$ cat config.mk
export PLATFORM = ihp-sg13g2
export DESIGN_NAME = snake_sprite_ctrl_flat
export DESIGN_NICKNAME = d
export VERILOG_FILES = /design/src/rtl/snake_gfx_pkg.sv /design/src/rtl/snake_sprite_ctrl_if.sv /design/src/rtl/snake_sprite_ctrl_anim_sched.sv /design/src/rtl/snake_sprite_ctrl.sv /design/src/flat_wrapper.sv
export SDC_FILE = /design/constraint.sdc
export NUM_CORES = 1
export LEC_CHECK = 0
export BUFFER_PORTS_ARGS = -buffer_cell sg13g2_buf_2
export CAP_MARGIN = 20
export CORE_MARGIN = 25
export CORE_UTILIZATION = 25
export DETAILED_ROUTE_END_ITERATION = 8
export GPL_TIMING_DRIVEN = 0
export HOLD_SLACK_MARGIN = 0.15
export SLEW_MARGIN = 25
export SYNTH_ARGS = -nofsm -noshare
export SYNTH_HDL_FRONTEND = slang
export SYNTH_SLANG_ARGS = --single-unit
$ cat constraint.sdc
create_clock -name Clk -period 1.5 [get_ports Clk]
set_input_delay 0.3 -clock Clk [delete_from_list [all_inputs] [get_ports Clk]]
set_output_delay 0.3 -clock Clk [all_outputs]
set_load 0.03 [all_outputs]
$ cat src/rtl/snake_gfx_pkg.sv
// Shared types and constants for the snake-head sprite datapath.
//   dir_t           : head direction encoding (matches the dir_in port coding)
//   rgb12_t         : 4:4:4 colour triple
//   TRANSPARENT_IDX : palette index that lets the background show through
package snake_gfx_pkg;

  typedef enum logic [1:0] {
    UP    = 2'd0,
    DOWN  = 2'd1,
    LEFT  = 2'd2,
    RIGHT = 2'd3
  } dir_t;

  localparam int SPRITE_W_DEF = 16;
  localparam int SPRITE_H_DEF = 16;

  localparam logic [3:0] TRANSPARENT_IDX = 4'd0;

  typedef struct packed {
    logic [3:0] r;
    logic [3:0] g;
    logic [3:0] b;
  } rgb12_t;

endpackage

$ cat src/rtl/snake_sprite_ctrl_if.sv
// Bus between the sprite controller and the external sprite ROMs / palettes.
//   rom_addr   : address presented to every sprite ROM (registered)
//   sprite_sel : {dir, frame}, picks which ROM output / palette is returned
//   pal_index  : selected ROM output, one cycle after rom_addr
//   pal_*      : palette colour for pal_index, combinational
// master = controller side, slave = ROM/palette side.
interface snake_sprite_if #(
  parameter int ROM_AW = 8
);

  logic [ROM_AW-1:0] rom_addr;
  logic [2:0]        sprite_sel;
  logic [3:0]        pal_index;
  logic [3:0]        pal_red;
  logic [3:0]        pal_green;
  logic [3:0]        pal_blue;

  modport master (
    output rom_addr, sprite_sel,
    input  pal_index, pal_red, pal_green, pal_blue
  );

  modport slave (
    input  rom_addr, sprite_sel,
    output pal_index, pal_red, pal_green, pal_blue
  );

endinterface

$ cat src/rtl/snake_sprite_ctrl_anim_sched.sv
// Animation scheduler: counts frame_start pulses, toggles the animation
// frame every ANIM_DIV pulses and latches the head direction once per frame.
//   Clk, Reset  : clock, synchronous active-high reset
//   frame_start : one-cycle pulse at start of vertical blank
//   pause       : holds the counter and frame bit (direction still latches)
//   dir_in      : requested direction
//   sprite_sel  : {dir_q, anim_frame}
//   anim_frame  : current animation frame bit
module anim_sched
  import snake_gfx_pkg::*;
#(
  parameter int ANIM_DIV = 8
) (
  input  logic       Clk,
  input  logic       Reset,
  input  logic       frame_start,
  input  logic       pause,
  input  dir_t       dir_in,
  output logic [2:0] sprite_sel,
  output logic       anim_frame
);

  localparam int CNT_W = (ANIM_DIV > 1) ? $clog2(ANIM_DIV) : 1;
  localparam logic [CNT_W-1:0] CNT_LAST = CNT_W'(ANIM_DIV - 1);

  logic [CNT_W-1:0] frame_cnt;
  dir_t             dir_q;

  always_ff @(posedge Clk) begin
    if (Reset) begin
      frame_cnt  <= '0;
      anim_frame <= 1'b0;
      dir_q      <= DOWN;
    end else if (frame_start) begin
      // Direction updates only here so the sprite never changes mid-frame.
      dir_q <= dir_in;
      if (!pause) begin
        if (frame_cnt == CNT_LAST) begin
          frame_cnt  <= '0;
          anim_frame <= ~anim_frame;
        end else begin
          frame_cnt <= frame_cnt + 1'b1;
        end
      end
    end
  end

  assign sprite_sel = {dir_q, anim_frame};

endmodule

$ cat src/rtl/snake_sprite_ctrl.sv
// Snake-head sprite compositor. Hit-tests each pixel against the sprite box,
// addresses the sprite ROM, and overlays the palette colour on the
// background. Three register stages: address, ROM read, output colour.
//   Clk, Reset            : clock, synchronous active-high reset
//   frame_start, pause    : animation control
//   dir_in                : requested head direction
//   head_x, head_y        : sprite top-left
//   DrawX, DrawY, blank   : VGA pixel position, blank=1 means active video
//   bg_red/green/blue     : background colour for this pixel
//   rom                   : ROM/palette bus (master side)
//   red, green, blue      : registered output colour
module snake_sprite_ctrl
  import snake_gfx_pkg::*;
#(
  parameter int SPRITE_W = SPRITE_W_DEF,
  parameter int SPRITE_H = SPRITE_H_DEF,
  parameter int ANIM_DIV = 8,
  parameter int ROM_AW   = 8
) (
  input  logic        Clk,
  input  logic        Reset,
  input  logic        frame_start,
  input  logic        pause,
  input  logic [1:0]  dir_in,
  input  logic [9:0]  head_x,
  input  logic [9:0]  head_y,
  input  logic [9:0]  DrawX,
  input  logic [9:0]  DrawY,
  input  logic        blank,
  input  logic [3:0]  bg_red,
  input  logic [3:0]  bg_green,
  input  logic [3:0]  bg_blue,
  snake_sprite_if.master rom,
  output logic [3:0]  red,
  output logic [3:0]  green,
  output logic [3:0]  blue
);

  localparam int COL_W = $clog2(SPRITE_W);
  localparam int ROW_W = $clog2(SPRITE_H);

  logic anim_frame;

  anim_sched #(.ANIM_DIV(ANIM_DIV)) u_anim_sched (
    .Clk         (Clk),
    .Reset       (Reset),
    .frame_start (frame_start),
    .pause       (pause),
    .dir_in      (dir_t'(dir_in)),
    .sprite_sel  (rom.sprite_sel),
    .anim_frame  (anim_frame)
  );

  // Stage 0: hit test in 11 bits so head_x + SPRITE_W past 1023 cannot wrap.
  logic [10:0]       x11, y11, hx11, hy11;
  logic              hit;
  logic [COL_W-1:0]  col;
  logic [ROW_W-1:0]  row;
  logic [ROM_AW-1:0] addr_d;

  always_comb begin
    x11  = {1'b0, DrawX};
    y11  = {1'b0, DrawY};
    hx11 = {1'b0, head_x};
    hy11 = {1'b0, head_y};
    hit  = (x11 >= hx11) && (x11 < hx11 + 11'(SPRITE_W)) &&
           (y11 >= hy11) && (y11 < hy11 + 11'(SPRITE_H));
    // Only the low bits matter; the difference modulo sprite size is exact.
    col    = DrawX[COL_W-1:0] - head_x[COL_W-1:0];
    row    = DrawY[ROW_W-1:0] - head_y[ROW_W-1:0];
    addr_d = hit ? ROM_AW'({row, col}) : '0;
  end

  // Stage 1 and 2: address out, sideband delayed to meet the ROM read data.
  logic   hit_q1, blank_q1, hit_q2, blank_q2;
  rgb12_t bg_q1, bg_q2;

  always_ff @(posedge Clk) begin
    if (Reset) begin
      rom.rom_addr <= '0;
      hit_q1       <= 1'b0;
      blank_q1     <= 1'b0;
      bg_q1        <= '0;
      hit_q2       <= 1'b0;
      blank_q2     <= 1'b0;
      bg_q2        <= '0;
    end else begin
      rom.rom_addr <= addr_d;
      hit_q1       <= hit;
      blank_q1     <= blank;
      bg_q1        <= '{r: bg_red, g: bg_green, b: bg_blue};
      hit_q2       <= hit_q1;
      blank_q2     <= blank_q1;
      bg_q2        <= bg_q1;
    end
  end

  // Stage 3: composite. Zeroed blank regs after reset force black until
  // fresh pixels reach this stage, so no partial sprite colour leaks out.
  rgb12_t pix_q;

  always_ff @(posedge Clk) begin
    if (Reset) begin
      pix_q <= '0;
    end else if (!blank_q2) begin
      pix_q <= '0;
    end else if (hit_q2 && (rom.pal_index != TRANSPARENT_IDX)) begin
      pix_q <= '{r: rom.pal_red, g: rom.pal_green, b: rom.pal_blue};
    end else begin
      pix_q <= bg_q2;
    end
  end

  assign red   = pix_q.r;
  assign green = pix_q.g;
  assign blue  = pix_q.b;

  // anim_frame is also carried in sprite_sel; kept as a named probe point.
  logic unused_ok;
  assign unused_ok = anim_frame;

endmodule

$ cat src/flat_wrapper.sv
// flat-port wrapper written by rule: the top's interface ports become plain ports
module snake_sprite_ctrl_flat import snake_gfx_pkg::*;
#(
  parameter int SPRITE_W = SPRITE_W_DEF,
  parameter int SPRITE_H = SPRITE_H_DEF,
  parameter int ANIM_DIV = 8,
  parameter int ROM_AW   = 8
)
  (Clk, Reset, frame_start, pause, dir_in, head_x, head_y, DrawX, DrawY, blank, bg_red, bg_green, bg_blue, red, green, blue, rom_rom_addr, rom_sprite_sel, rom_pal_index, rom_pal_red, rom_pal_green, rom_pal_blue);
  snake_sprite_if #(.ROM_AW(ROM_AW)) rom_i ();
  input  logic Clk;
  input  logic Reset;
  input  logic frame_start;
  input  logic pause;
  input  logic [1:0] dir_in;
  input  logic [9:0] head_x;
  input  logic [9:0] head_y;
  input  logic [9:0] DrawX;
  input  logic [9:0] DrawY;
  input  logic blank;
  input  logic [3:0] bg_red;
  input  logic [3:0] bg_green;
  input  logic [3:0] bg_blue;
  output logic [3:0] red;
  output logic [3:0] green;
  output logic [3:0] blue;
  output wire logic [$bits(rom_i.rom_addr)-1:0] rom_rom_addr;
  output wire logic [$bits(rom_i.sprite_sel)-1:0] rom_sprite_sel;
  input wire logic [$bits(rom_i.pal_index)-1:0] rom_pal_index;
  input wire logic [$bits(rom_i.pal_red)-1:0] rom_pal_red;
  input wire logic [$bits(rom_i.pal_green)-1:0] rom_pal_green;
  input wire logic [$bits(rom_i.pal_blue)-1:0] rom_pal_blue;
  assign rom_rom_addr = rom_i.rom_addr;
  assign rom_sprite_sel = rom_i.sprite_sel;
  assign rom_i.pal_index = rom_pal_index;
  assign rom_i.pal_red = rom_pal_red;
  assign rom_i.pal_green = rom_pal_green;
  assign rom_i.pal_blue = rom_pal_blue;
  snake_sprite_ctrl #(.SPRITE_W(SPRITE_W), .SPRITE_H(SPRITE_H), .ANIM_DIV(ANIM_DIV), .ROM_AW(ROM_AW)) u_core (.Clk(Clk), .Reset(Reset), .frame_start(frame_start), .pause(pause), .dir_in(dir_in), .head_x(head_x), .head_y(head_y), .DrawX(DrawX), .DrawY(DrawY), .blank(blank), .bg_red(bg_red), .bg_green(bg_green), .bg_blue(bg_blue), .rom(rom_i), .red(red), .green(green), .blue(blue));
endmodule
# Yosys cells after proc, flatten, opt, wreduce, memory -nomap -nowiden
# Cells that the tools add are included.
# Widths: inputs -> output; s select.
# op_classes
addsub	5
multipliers	0
div_mod_pow	0
magnitude_cmp	4
eq_ne	1
shift	0
n_mux	2
n_bitwise	4
reduce_logical	9
# op_table
cell	n
$add 10x5->11 const B	2
$lt 10x11->1	2
$ge 10x10->1	2
$mux 12	1
$sub 4x4->4	2
$logic_and 1x1->1	4
$not 1->1	4
$reduce_bool 4->1	1
$reduce_or 2->1	2
$add 3x1->3 const B	1
$eq 3x3->1 const B	1
$mux 3	1
$reduce_and 3->1	1
$reduce_and 2->1	1
# word_totals
regBits	54
latchBits	0
ramBits	0
rom_bits	0
in_bits	75
output_inout_bits	23
word_cells	42
mem_count	0

# Logic depth before layout (Yosys ltp)
# Gate-level depths: netlist (run 1).
# logic_depth
depth_word	7
ltp_mapped	9
ltp_nobuf	7

# Cells and area by module
# From an unflattened synthesis (run 1), not the netlist that was laid out.
# hier_totals
cells_unflattened	301
hier_area_um2	5149.2
# by_module_without_submodules
mod	n_inst	cells_each	area_per_inst_um2	seq_area_each_um2
snake_sprite_ctrl	1	274	4635.8	2351.5
anim_sched	1	27	513.5	293.9

# Worst setup path before layout (run 1)
# No wires, ideal clock.
# synth_timing
kind	in2reg
startpoint	input head_x[4]
endpoint	register, netlist name u_core.rom.rom_addr[0]
setup_time_ns	0.117
t_arrival_ns	1.292
required_time_ns	1.383
slack_ns	0.092
stages	8
n_path_buf	1
path_cell_list	buf_8 > nand4_1 > o21ai_1 > nand4_1 > nor4_2 > a21oi_2 > nor3_1 > and2_1
# synth_via
elab_chain_len	7
elab_cells_between_ends	8
cone_classes	add/sub: 1; order compare: 2; bitwise: 1; reduce/logical: 4
# synth_rtl
element	line_no	text
start, declared	flat_wrapper.sv:16	input logic [9:0] head_x;
$add 10x5->11	snake_sprite_ctrl.sv:66	hit = (x11 >= hx11) && (x11 < hx11 + 11'(SPRITE_W)) &&
$lt 10x11->1	snake_sprite_ctrl.sv:66	
$logic_and 1x1->1 (*) (2 in series)	snake_sprite_ctrl.sv:66	
$logic_and 1x1->1 (*)	snake_sprite_ctrl.sv:67	(y11 >= hy11) && (y11 < hy11 + 11'(SPRITE_H));
$not 1->1 (no line) (*)	--	
$reduce_or 2->1 (no line) (*)	--	
# Mark *: on every way between the ends. The rest lies on a longest branch, timed or not.
# A chain may end at the register's enable or synchronous reset.

# Worst setup path after layout (run 1)
# layout_timing
startpoint	input head_x[4]
endpoint	register, netlist name u_core.rom.rom_addr[1]
# layout_via
elab_chain_len	7
elab_cells_between_ends	8
cone_classes	add/sub: 1; order compare: 2; bitwise: 1; reduce/logical: 4
# layout_rtl
element	line_no
$add 10x5->11	snake_sprite_ctrl.sv:66
$lt 10x11->1	snake_sprite_ctrl.sv:66
$logic_and 1x1->1 (*) (2 in series)	snake_sprite_ctrl.sv:66
$logic_and 1x1->1 (*)	snake_sprite_ctrl.sv:67
$not 1->1 (no line) (*)	--
$reduce_or 2->1 (no line) (*)	--
# Marked as above.

==> results of run 1 <==
## cells by family (layout without fill, tap and decap cells)
family / after synthesis / after routing / synth area share
AND/OR/NAND/NOR: 155 / 155 / 0.268
XOR/XNOR: 18 / 18 / 0.0490
flip-flops: 54 / 54 / 0.496
other: 1 / 54 / 0.00136
multiplexers: 14 / 14 / 0.0480
AO/OA/AOI/OAI: 53 / 53 / 0.106
buffers and inverters: 25 / 148 / 0.0316
## sequential cells by signal, summed over array words and instances, names as in the netlist
name / flops
u_core.bg_q1: 12
u_core.bg_q2: 12
u_core.rom.rom_addr: 8
u_core.blue: 4
u_core.green: 4
u_core.red: 4
u_core.u_anim_sched.frame_cnt: 3
u_core.u_anim_sched.dir_q: 2
u_core.blank_q1: 1
u_core.blank_q2: 1
u_core.hit_q1: 1
u_core.hit_q2: 1
u_core.u_anim_sched.anim_frame: 1
## metal layers
metal / track usage / up-vias
Metal2: 0.108 / 1091
Metal5: 0 / -
Metal4: 0 / 0
Metal1: - / 1431
Metal3: 0.0636 / 47
## worst paths after layout
| kind | to | slack (ns) | cells past startpoint |
|---|---|---|---|
| min | u_core.bg_q2[1]$_SDFF_PP0_ | 0.26 | 1 |
| max reg2reg | u_core.green[0]$_SDFF_PP0_ | 0.51 | 5 |
| max | u_core.rom.rom_addr[1]$_SDFF_PP0_ | 0.09 | 11 |
| min reg2reg | u_core.bg_q2[1]$_SDFF_PP0_ | 0.26 | 1 |
## repair_timing
action                     CTS  global route
pin swaps                    4             8
setup endpoints to repair    9             8
setup buffers                2             6
resized for setup            4            16
hold buffers                 0             0
## worst register-to-register path: stages, from the launching register on
cell and delay, ns:
dfrbpq_1 0.17, nand2b_1 0.07, buf_1 0.14, buf_1 0.22, mux2_1 0.21, and2_1 0.07
## synth_stat cells
| master | instances |
|---|---|
| a221oi_1 | 6 |
| o21ai_1 | 15 |
| nor3_2 | 1 |
| and3_1 | 2 |
| nor4_2 | 1 |
| a21o_1 | 7 |
| nand2b_1 | 18 |
| nor4_1 | 1 |
| a21oi_1 | 15 |
| buf_1 | 8 |
| nor3_1 | 12 |
| nand4_1 | 6 |
| inv_1 | 16 |
| a21oi_2 | 2 |
| mux2_1 | 13 |
| and2_1 | 24 |
| nor2b_1 | 42 |
| tiehi | 1 |
| or2_1 | 3 |
| nand2_1 | 10 |
| or4_1 | 1 |
| nand3_1 | 9 |
| nand3b_1 | 4 |
| nor2b_2 | 1 |
| dfrbpq_1 | 54 |
| xor2_1 | 6 |
| and4_1 | 2 |
| mux2_2 | 1 |
| xnor2_1 | 12 |
| buf_8 | 1 |
| a22oi_1 | 8 |
| nor2_1 | 18 |
## where the power goes
| part | internal [W] | switching (W) |
|---|---|---|
| registers | 0.00199 | 0.00000794 |
| logic | 0.000202 | 0.000189 |
| clock network | 0.000445 | 0.000323 |
## through the flow
step	worst slack (ns)	TNS, ns	cell area (sq um)	instances
after floorplan	0.0918	0	5720	373
after global placement	-0.164	-1.43	6580	468
after detailed placement	-0.357	-2.87	6640	477
after CTS	0.000969	0	6890	490
after global routing	-0.0262	-0.136	7080	496
final	0.0888	0	7080	496
## layout make-up
class	count	area share
inverters	16	0.0123
clock inverters	2	0.00154
multi-input cells	240	0.356
clock buffers	9	0.0300
flip-flops and latches	54	0.374
tie cells	54	0.0553
repair buffers	112	0.160
plain buffers	9	0.0118
## cell usage in the layout (no fill, tap or decap), types with 3 or more instances in the layout
cell and count:
nor2b_1 41, and2_1 24, mux2_1 13, inv_1 18, buf_1 19, o21ai_1 15
tiehi 54, dfrbpq_1 54, nor3_1 12, xnor2_1 12, a221oi_1 6, nand2_1 10
a21oi_2 3, nor2_1 18, a21o_1 7, nand3_1 9, nand2b_1 18, or2_1 3
buf_8 14, buf_2 94, a21oi_1 14, xor2_1 6, a22oi_1 8, nand4_1 6
nand3b_1 4
==> flow_summary_export.csv, run 1 <==
group,metric,value,unit
grt,grt_overflow,0,
drt,detail-route-antenna-nets,0,
die,rows,38,
clocking,cts.clk_slew.worst_paths,0.03,ns
drt,wl_per_cell,23.9,microns
finish,post-route-util,0.339,
sta,slew_violations,0,
worst_hold_path,hold_path_class,"flop to flop",
run_status,outcome,"finished, final reports clean",
worst_setup_path,critPathLaunchType,"input port",
drt,drtPass1Iterations,4,
grt,grt_pass1_wl,18100,microns
finish,areaGrowthSynthToFinish,32.8,%
worst_setup_path,crit_arrival,1.47,ns
drt,drt_iter0_drc,169,
clocking,clockBufferDepth,2,
yosys,synth_area,5330,sq um
die,fp.dieH,196,microns
sta,drv_fanout,0,
die,start_util,0.255,
power,powerDensity,446,nW/um^2
clocking,clk_latency,0.17,ns
worst_setup_path,path_max_fanout,8,
sta,timing.hold.ws,0.257,ns
clocking,cts_root_buffer,"buf_8",
yosys,yosys.area.top_type,"dfrbpq_1",
sta,period_needed,1.41,ns
yosys,yosysWarnings,1,
clocking,cts_buffers,9,
sta,tightest_slew,0.210,ns
die,taps,0,
clocking,h-tree-depth,3,
worst_setup_path,timing.rr.start,"u_core.hit_q2$_SDFF_PP0_",
worst_hold_path,min-delay-start,"u_core.bg_q1[1]$_SDFF_PP0_",
drt,wl_metal2,6650,microns
finish,drive_gt1_frac,0.240,
sta,final-hold-violation-count,0,
yosys,synth_area_leaders,"dfrbpq_1 50%, nor2b_1 7.1%, mux2_1 4.4%, and2_1 4.1%, xnor2_1 3.3%",
finish,regArea,2650,sq um
die,ios,98,
power,leakage,896,nW
die,die_w,196,microns
drt,top_layer,"Metal4",
yosys,synth.distinct_cells,32,
drt,drc,0,
clocking,cts.sinks,54,
drt,wl_metal4,182,microns
drt,wl,11900,microns
worst_setup_path,critPathLaunch,"head_x[4]",
drt,wl_metal3,5040,microns
worst_setup_path,path_buf_inv,4,
worst_setup_path,path_delay_family,"compound AO/OA/AOI/OAI gates",
worst_setup_path,crit_slowest_cell,"a221oi_1",
worst_setup_path,crit_chain,"buf_8 > buf_2 > nand3b_1 > and2_1 > o21ai_1 > a22oi_1 > a21o_1 > a221oi_1 > buf_2 > buf_8 > and2_1",
die,core_area,20900,sq um
yosys,synth.avg_cell_area,16.7,sq um
worst_setup_path,slowest_delay,0.14,ns
grt,antenna_found_initial,0,
grt,grt_max_degree,9,
drt,num_vias,2569,
sta,rsz0062_at_grt,"true",
run,drv_cap,0,
sta,fin_crit_sh,0.941,
finish,multiInputGateArea,2520,sq um
die,die_area,38400,sq um
worst_setup_path,end_kind,"flop",
yosys,synth_top_area_frac,0.496,
sta,max_freq,0.709,GHz
power,worst_ir_drop_vdd,0.00222,V
yosys,ys_seq_area_frac,0.496,
drt,avgViaCountPerCell,5.18,
worst_setup_path,worstSetupPathType,"input port to flop",
worst_setup_path,cp_data_required_time,1.55,ns
yosys,postSynthCellCount,320,
place,gp_congestion,0.571,
finish,n_fill_cell,1385,
place,dp_hpwl,10100,microns
sta,slew_headroom,0.916,
power,total_power,0.00316,W
grt,grt_pass1_vias,2591,
yosys,ys_seq_elements,54,
finish,diodes,0,
grt,gr-usage-all-layers,0.0416,
finish,num-nets-final,571,
place,port_buffers,95,
sta,skew,0.00446,ns
clocking,tritoncts,"built",
sta,setup_viol,0,
Power figures use the tool's default switching activity.
==> run 2, diff against run 1 <==
Settings changed: CORE_UTILIZATION 25 to 53, PLACE_DENSITY from default to 0.82, RECOVER_POWER from default to 100.
==> run 2 against run 1 <==
Die area decreased by 41%; utilization increased by 35 points; clock power decreased by 34%; flip-flop and latch count unchanged; sequential share of layout area increased by 1.7 points; count of clock-buffer cells in the layout unchanged; first-iteration DRC count decreased by 10%; highest routed layer unchanged; non-clock buffer count decreased by 6; fmax increased by 0.54%; global-route usage increased by 2.4 points; design area decreased by 4.4%; setup slack improved by 0.0076 ns.
==> flow_summary_export.csv, run 2 (synthesis results as in run 1) <==
group,metric,value,unit
run_status,outcome,"finished, final reports clean",
clocking,clockBufferDepth,2,
grt,grt_pass1_vias,2465,
finish,drive_gt1_frac,0.188,
sta,fin_crit_sh,0.936,
sta,drv_fanout,0,
drt,avgViaCountPerCell,5.03,
sta,skew,0.00669,ns
drt,drc,0,
finish,diodes,0,
clocking,h-tree-depth,3,
sta,slew_headroom,0.918,
power,total_power,0.00285,W
drt,detail-route-antenna-nets,0,
sta,rsz0062_at_grt,"false",
grt,grt_max_degree,9,
grt,grt_pass1_wl,16200,microns
sta,period_needed,1.40,ns
worst_setup_path,worstSetupPathType,"input port to flop",
place,dp.cells,477,
power,leakage,223,nW
clocking,tritoncts,"built",
worst_setup_path,crit_chain,"buf_2 > nand4_1 > a221oi_1 > nand4_1 > a21o_1 > a221oi_1 > buf_1 > buf_2 > and2_1",
grt,antenna_found_initial,0,
worst_setup_path,crit_slowest_cell,"a221oi_1",
die,core_area,9810,sq um
worst_setup_path,critPathLaunchType,"input port",
sta,tightest_slew,0.206,ns
die,die_area,22600,sq um
worst_setup_path,cp_data_required_time,1.61,ns
grt,gr-usage-all-layers,0.0653,
finish,final_cell_area,6770,sq um
clocking,cts_buffers,9,
worst_setup_path,slowest_delay,0.20,ns
worst_setup_path,path_buf_inv,3,
drt,drt_iter0_drc,152,
sta,fin_tns_setup,0,ns
grt,grt_overflow,0,
die,taps,0,
drt,num_vias,2463,
die,rows,26,
clocking,cts_root_buffer,"buf_4",
worst_setup_path,crit_arrival,1.52,ns
drt,wl,10700,microns
clocking,cts.sinks,54,
sta,setup_viol,0,
die,start_util,0.543,
worst_hold_path,hold_path_class,"input port to flop",
drt,wl_per_cell,21.7,microns
sta,slew_violations,0,
worst_setup_path,path_max_fanout,8,
sta,final-hold-violation-count,0,
place,gp_congestion,0.510,
run,drv_cap,0,
place,dp_hpwl,9200,microns
die,ios,98,
drt,wl_metal4,107,microns
sta,timing.hold.ws,0.218,ns
finish,mostFrequentLayoutCell,"buf_2",
drt,drtPass1Iterations,4,
clocking,cts.clk_slew.worst_paths,0.05,ns
clocking,holdBufCountCts,0,
worst_setup_path,path_delay_family,"compound AO/OA/AOI/OAI gates",
power,worst_ir_drop_vdd,0.00526,V
finish,num-nets-final,565,
finish,final_cell_mix,"74 x buf_2, 54 x dfrbpq_1, 54 x tiehi",
worst_setup_path,end_kind,"flop",
power,powerDensity,421,nW/um^2
place,port_buffers,95,
drt,wl_metal2,6490,microns
finish,areaGrowthSynthToFinish,27.0,%
place,placed_area,6640,sq um
clocking,clk_latency,0.23,ns
drt,wl_metal3,4050,microns
sta,max_freq,0.712,GHz
die,die_w,150,microns
finish,top_regs,"u_core.bg_q1: 12 flops, u_core.bg_q2: 12 flops, u_core.rom.rom_addr: 8 flops",
finish,final-instance-count-excl-fill,490,
die,fp.dieH,150,microns
==> run 2: worst paths after layout <==
check | start | endpoint | slack, ns | cells past startpoint
worst min-delay path | bg_red[0] | u_core.bg_q1[8]$_SDFF_PP0_ | 0.22 | 2
worst max-delay path | head_y[4] | u_core.rom.rom_addr[6]$_SDFF_PP0_ | 0.1 | 9
worst min register to register | u_core.bg_q1[10]$_SDFF_PP0_ | u_core.bg_q2[10]$_SDFF_PP0_ | 0.26 | 1
worst max register to register | u_core.hit_q2$_SDFF_PP0_ | u_core.green[1]$_SDFF_PP0_ | 0.49 | 5
==> run 2: layer usage <==
layer   vias to the layer above  part of all wire  GRT usage
Metal1                     1416                 -          -
Metal5                        -                 0          0
Metal4                        0             0.010    0.00166
Metal3                       29              0.38     0.0854
Metal2                     1018              0.61      0.187
==> run 2: repair_timing <==
action                                  CTS  global route
pin swaps                                 1             4
setup buffers                             1             1
gates cloned                              0             0
hold endpoints to repair                  0             0
endpoints found under the setup margin    8             8
resized for setup                         0             5
==> run 2: through the flow <==
stage	setup slack, ns	utilization
final	0.0964	0.690
after global routing	0.00158	0.690
after global placement	-0.120	0.670
after CTS	0.0352	0.692
after floorplan	0.0918	-
after detailed placement	-0.318	0.677
==> run 2: worst register-to-register path, stage by stage (launching register included) <==
cell and delay, ns:
dfrbpq_1 0.18, nand2b_1 0.08, buf_1 0.14, buf_1 0.22, mux2_1 0.21, and2_1 0.08
==> run 2: area by class of cell <==
type	count	area [sq um]
buffer	9	81.6
clock buffer	9	131
clock inverter	2	10.9
fill	499	3040
inverter	16	87.1
multi-input combinational	240	2520
sequential	54	2650
tie	54	392
timing repair buffer	106	904
==> run 2: power by group <==
part	total, W	switching [W]	internal [W]
clock	0.000504	0.000278	0.000225
combinational	0.000353	0.000182	0.000171
sequential	0.00199	0.00000829	0.00199
total	0.00285	0.000468	0.00238
==> run 3, diff against run 2 <==
Settings changed: CELL_PAD_IN_SITES_DETAIL_PLACEMENT from default to 1, CELL_PAD_IN_SITES_GLOBAL_PLACEMENT from default to 1, CORE_UTILIZATION 53 to 41, PLACE_DENSITY 0.82 to default, PLACE_DENSITY_LB_ADDON from default to 0.1.
==> run 3 against run 2 <==
Sequential power is essentially flat; largest cell class unchanged; register-to-register slack about the same; die area increased by 19%; clock skew down 0.0042 ns.
==> flow_summary_export.csv, run 3 (synthesis results as in run 1) <==
group,metric,value,unit
worst_setup_path,slowest_delay,0.16,ns
power,power_switching,0.000475,W
clocking,clockBufferDepth,2,
clocking,cts_buffers,9,
grt,grt_max_degree,9,
drt,drc,0,
clocking,holdBufCountCts,0,
sta,slew_violations,0,
worst_setup_path,end_kind,"flop",
sta,max_freq,0.706,GHz
finish,n_fill_cell,892,
drt,wl_metal4,51,microns
sta,slew_headroom,0.916,
worst_setup_path,path_delay_family,"compound AO/OA/AOI/OAI gates",
power,swShare,0.166,
die,taps,0,
finish,areaGrowthSynthToFinish,27.1,%
sta,period_needed,1.42,ns
clocking,clk_latency,0.23,ns
finish,num-nets-final,566,
drt,detail-route-antenna-nets,0,
sta,tightest_slew,0.212,ns
grt,gr-usage-all-layers,0.0591,
worst_setup_path,critPathLaunchType,"input port",
sta,drv_fanout,0,
sta,timing.hold.ws,0.213,ns
drt,wl,11500,microns
worst_setup_path,path_max_fanout,8,
finish,drive_gt1_frac,0.185,
place,gp_congestion,0.531,
power,power.internal,0.00238,W
die,die_w,164,microns
power,leakage,329,nW
worst_setup_path,crit_chain,"buf_2 > nor2b_1 > o21ai_1 > a221oi_1 > nand4_1 > a21o_1 > a221oi_1 > buf_1 > buf_2 > and2_1",
grt,antenna_found_initial,0,
worst_setup_path,crit_arrival,1.53,ns
worst_hold_path,hold_path_class,"input port to flop",
clocking,cts.clk_slew.worst_paths,0.05,ns
place,port_buffers,95,
die,core_area,12400,sq um
clocking,cts.sinks,54,
worst_setup_path,crit_slowest_cell,"nor2b_1",
drt,avgViaCountPerCell,5.08,
clocking,h-tree-depth,3,
clocking,tritoncts,"built",
power,p_clk_frac,0.178,
worst_setup_path,worstSetupPathType,"input port to flop",
run,drv_cap,0,
drt,drtPass1Iterations,4,
drt,wl_per_cell,23.4,microns
worst_setup_path,path_buf_inv,3,
finish,final_cell_mix,"74 x buf_2, 54 x dfrbpq_1, 54 x tiehi",
grt,grt_pass1_vias,2664,
grt,grt_pass1_wl,17400,microns
die,rows,29,
power,pwr-share-seq,0.698,
finish,diodes,0,
power,powerDensity,422,nW/um^2
die,fp.dieH,164,microns
drt,drt_iter0_drc,107,
drt,wl_metal3,4400,microns
sta,setup_viol,0,
die,start_util,0.429,
finish,top_regs,"u_core.bg_q1: 12 flops, u_core.bg_q2: 12 flops, u_core.rom.rom_addr: 8 flops",
worst_setup_path,cp_data_required_time,1.62,ns
sta,skew,0.00252,ns
place,dp_hpwl,9790,microns
grt,grt_overflow,0,
sta,fin_crit_sh,0.944,
run_status,outcome,"finished, final reports clean",
sta,final-hold-violation-count,0,
finish,mostFrequentLayoutCell,"buf_2",
drt,wl_metal2,7040,microns
drt,num_vias,2493,
power,total_power,0.00286,W
power,pwr-share-comb,0.124,
die,die_area,26900,sq um
die,ios,98,
power,worst_ir_drop_vdd,0.00494,V
clocking,cts_root_buffer,"buf_4",
sta,rsz0062_at_grt,"false",
==> run 3: final timing paths <==
kind         slack [ns]  cells after the start                        from                           endpoint
max reg2reg        0.48                      5    u_core.hit_q2$_SDFF_PP0_         u_core.green[1]$_SDFF_PP0_
max                0.08                     10                   head_y[6]  u_core.rom.rom_addr[1]$_SDFF_PP0_
min reg2reg        0.26                      1  u_core.bg_q1[3]$_SDFF_PP0_         u_core.bg_q2[3]$_SDFF_PP0_
min                0.21                      2                 bg_green[2]         u_core.bg_q1[6]$_SDFF_PP0_
==> run 3: what timing repair did <==
item / CTS / global route
gates resized for setup: 0 / 4
setup buffers: 1 / 2
gates cloned: 0 / 0
pin swaps: 1 / 4
setup endpoints to repair: 8 / 8
==> run 3: area by class of cell <==
type | count | area [sq um] | share of cell area
sequential | 54 | 2650 | 0.390
multi-input combinational | 240 | 2520 | 0.371
timing repair buffer | 107 | 911 | 0.134
tie | 54 | 392 | 0.0578
clock buffer | 9 | 131 | 0.0193
inverter | 16 | 87.1 | 0.0129
buffer | 9 | 81.6 | 0.0121
clock inverter | 2 | 10.9 | 0.00161
==> run 3: metrics by stage <==
stage	setup slack [ns]	std cells	setup TNS (ns)	area (sq um)	util
2_1_floorplan	0.0918	373	0	5720	-
3_3_place_gp	-0.159	468	-1.28	6580	0.530
3_5_place_dp	-0.353	477	-2.77	6640	0.535
4_1_cts	0.00488	489	0	6790	0.547
5_1_grt	0.00311	491	0	6770	0.546
6_report	0.0844	491	0	6770	0.546
==> run 3: worst register-to-register path, stage delays in order (launching register included) <==
cell	delay, ns
dfrbpq_1	0.18
nand2b_1	0.07
buf_1	0.14
buf_1	0.23
mux2_1	0.21
and2_1	0.08
==> run 3: layer usage <==
layer	vias to the layer above	share of wire	track usage
Metal1	1420	-	-
Metal2	1057	0.61	0.168
Metal3	16	0.38	0.0789
Metal4	0	0.0044	0
Metal5	-	0	0
==> run 3: power by group through the flow <==
| stage | combinational, W | clock [W] | sequential [W] |
|---|---|---|---|
| finish | 0.000355 | 0.000508 | 0.00199 |
| global route | 0.000399 | 0.000587 | 0.00199 |
| detailed placement | 0.000351 | 0 | 0.00202 |
| global placement | 0.000333 | 0 | 0.00202 |
| CTS | 0.000353 | 0.000534 | 0.00199 |
| floorplan | 0.000202 | 0 | 0.00203 |
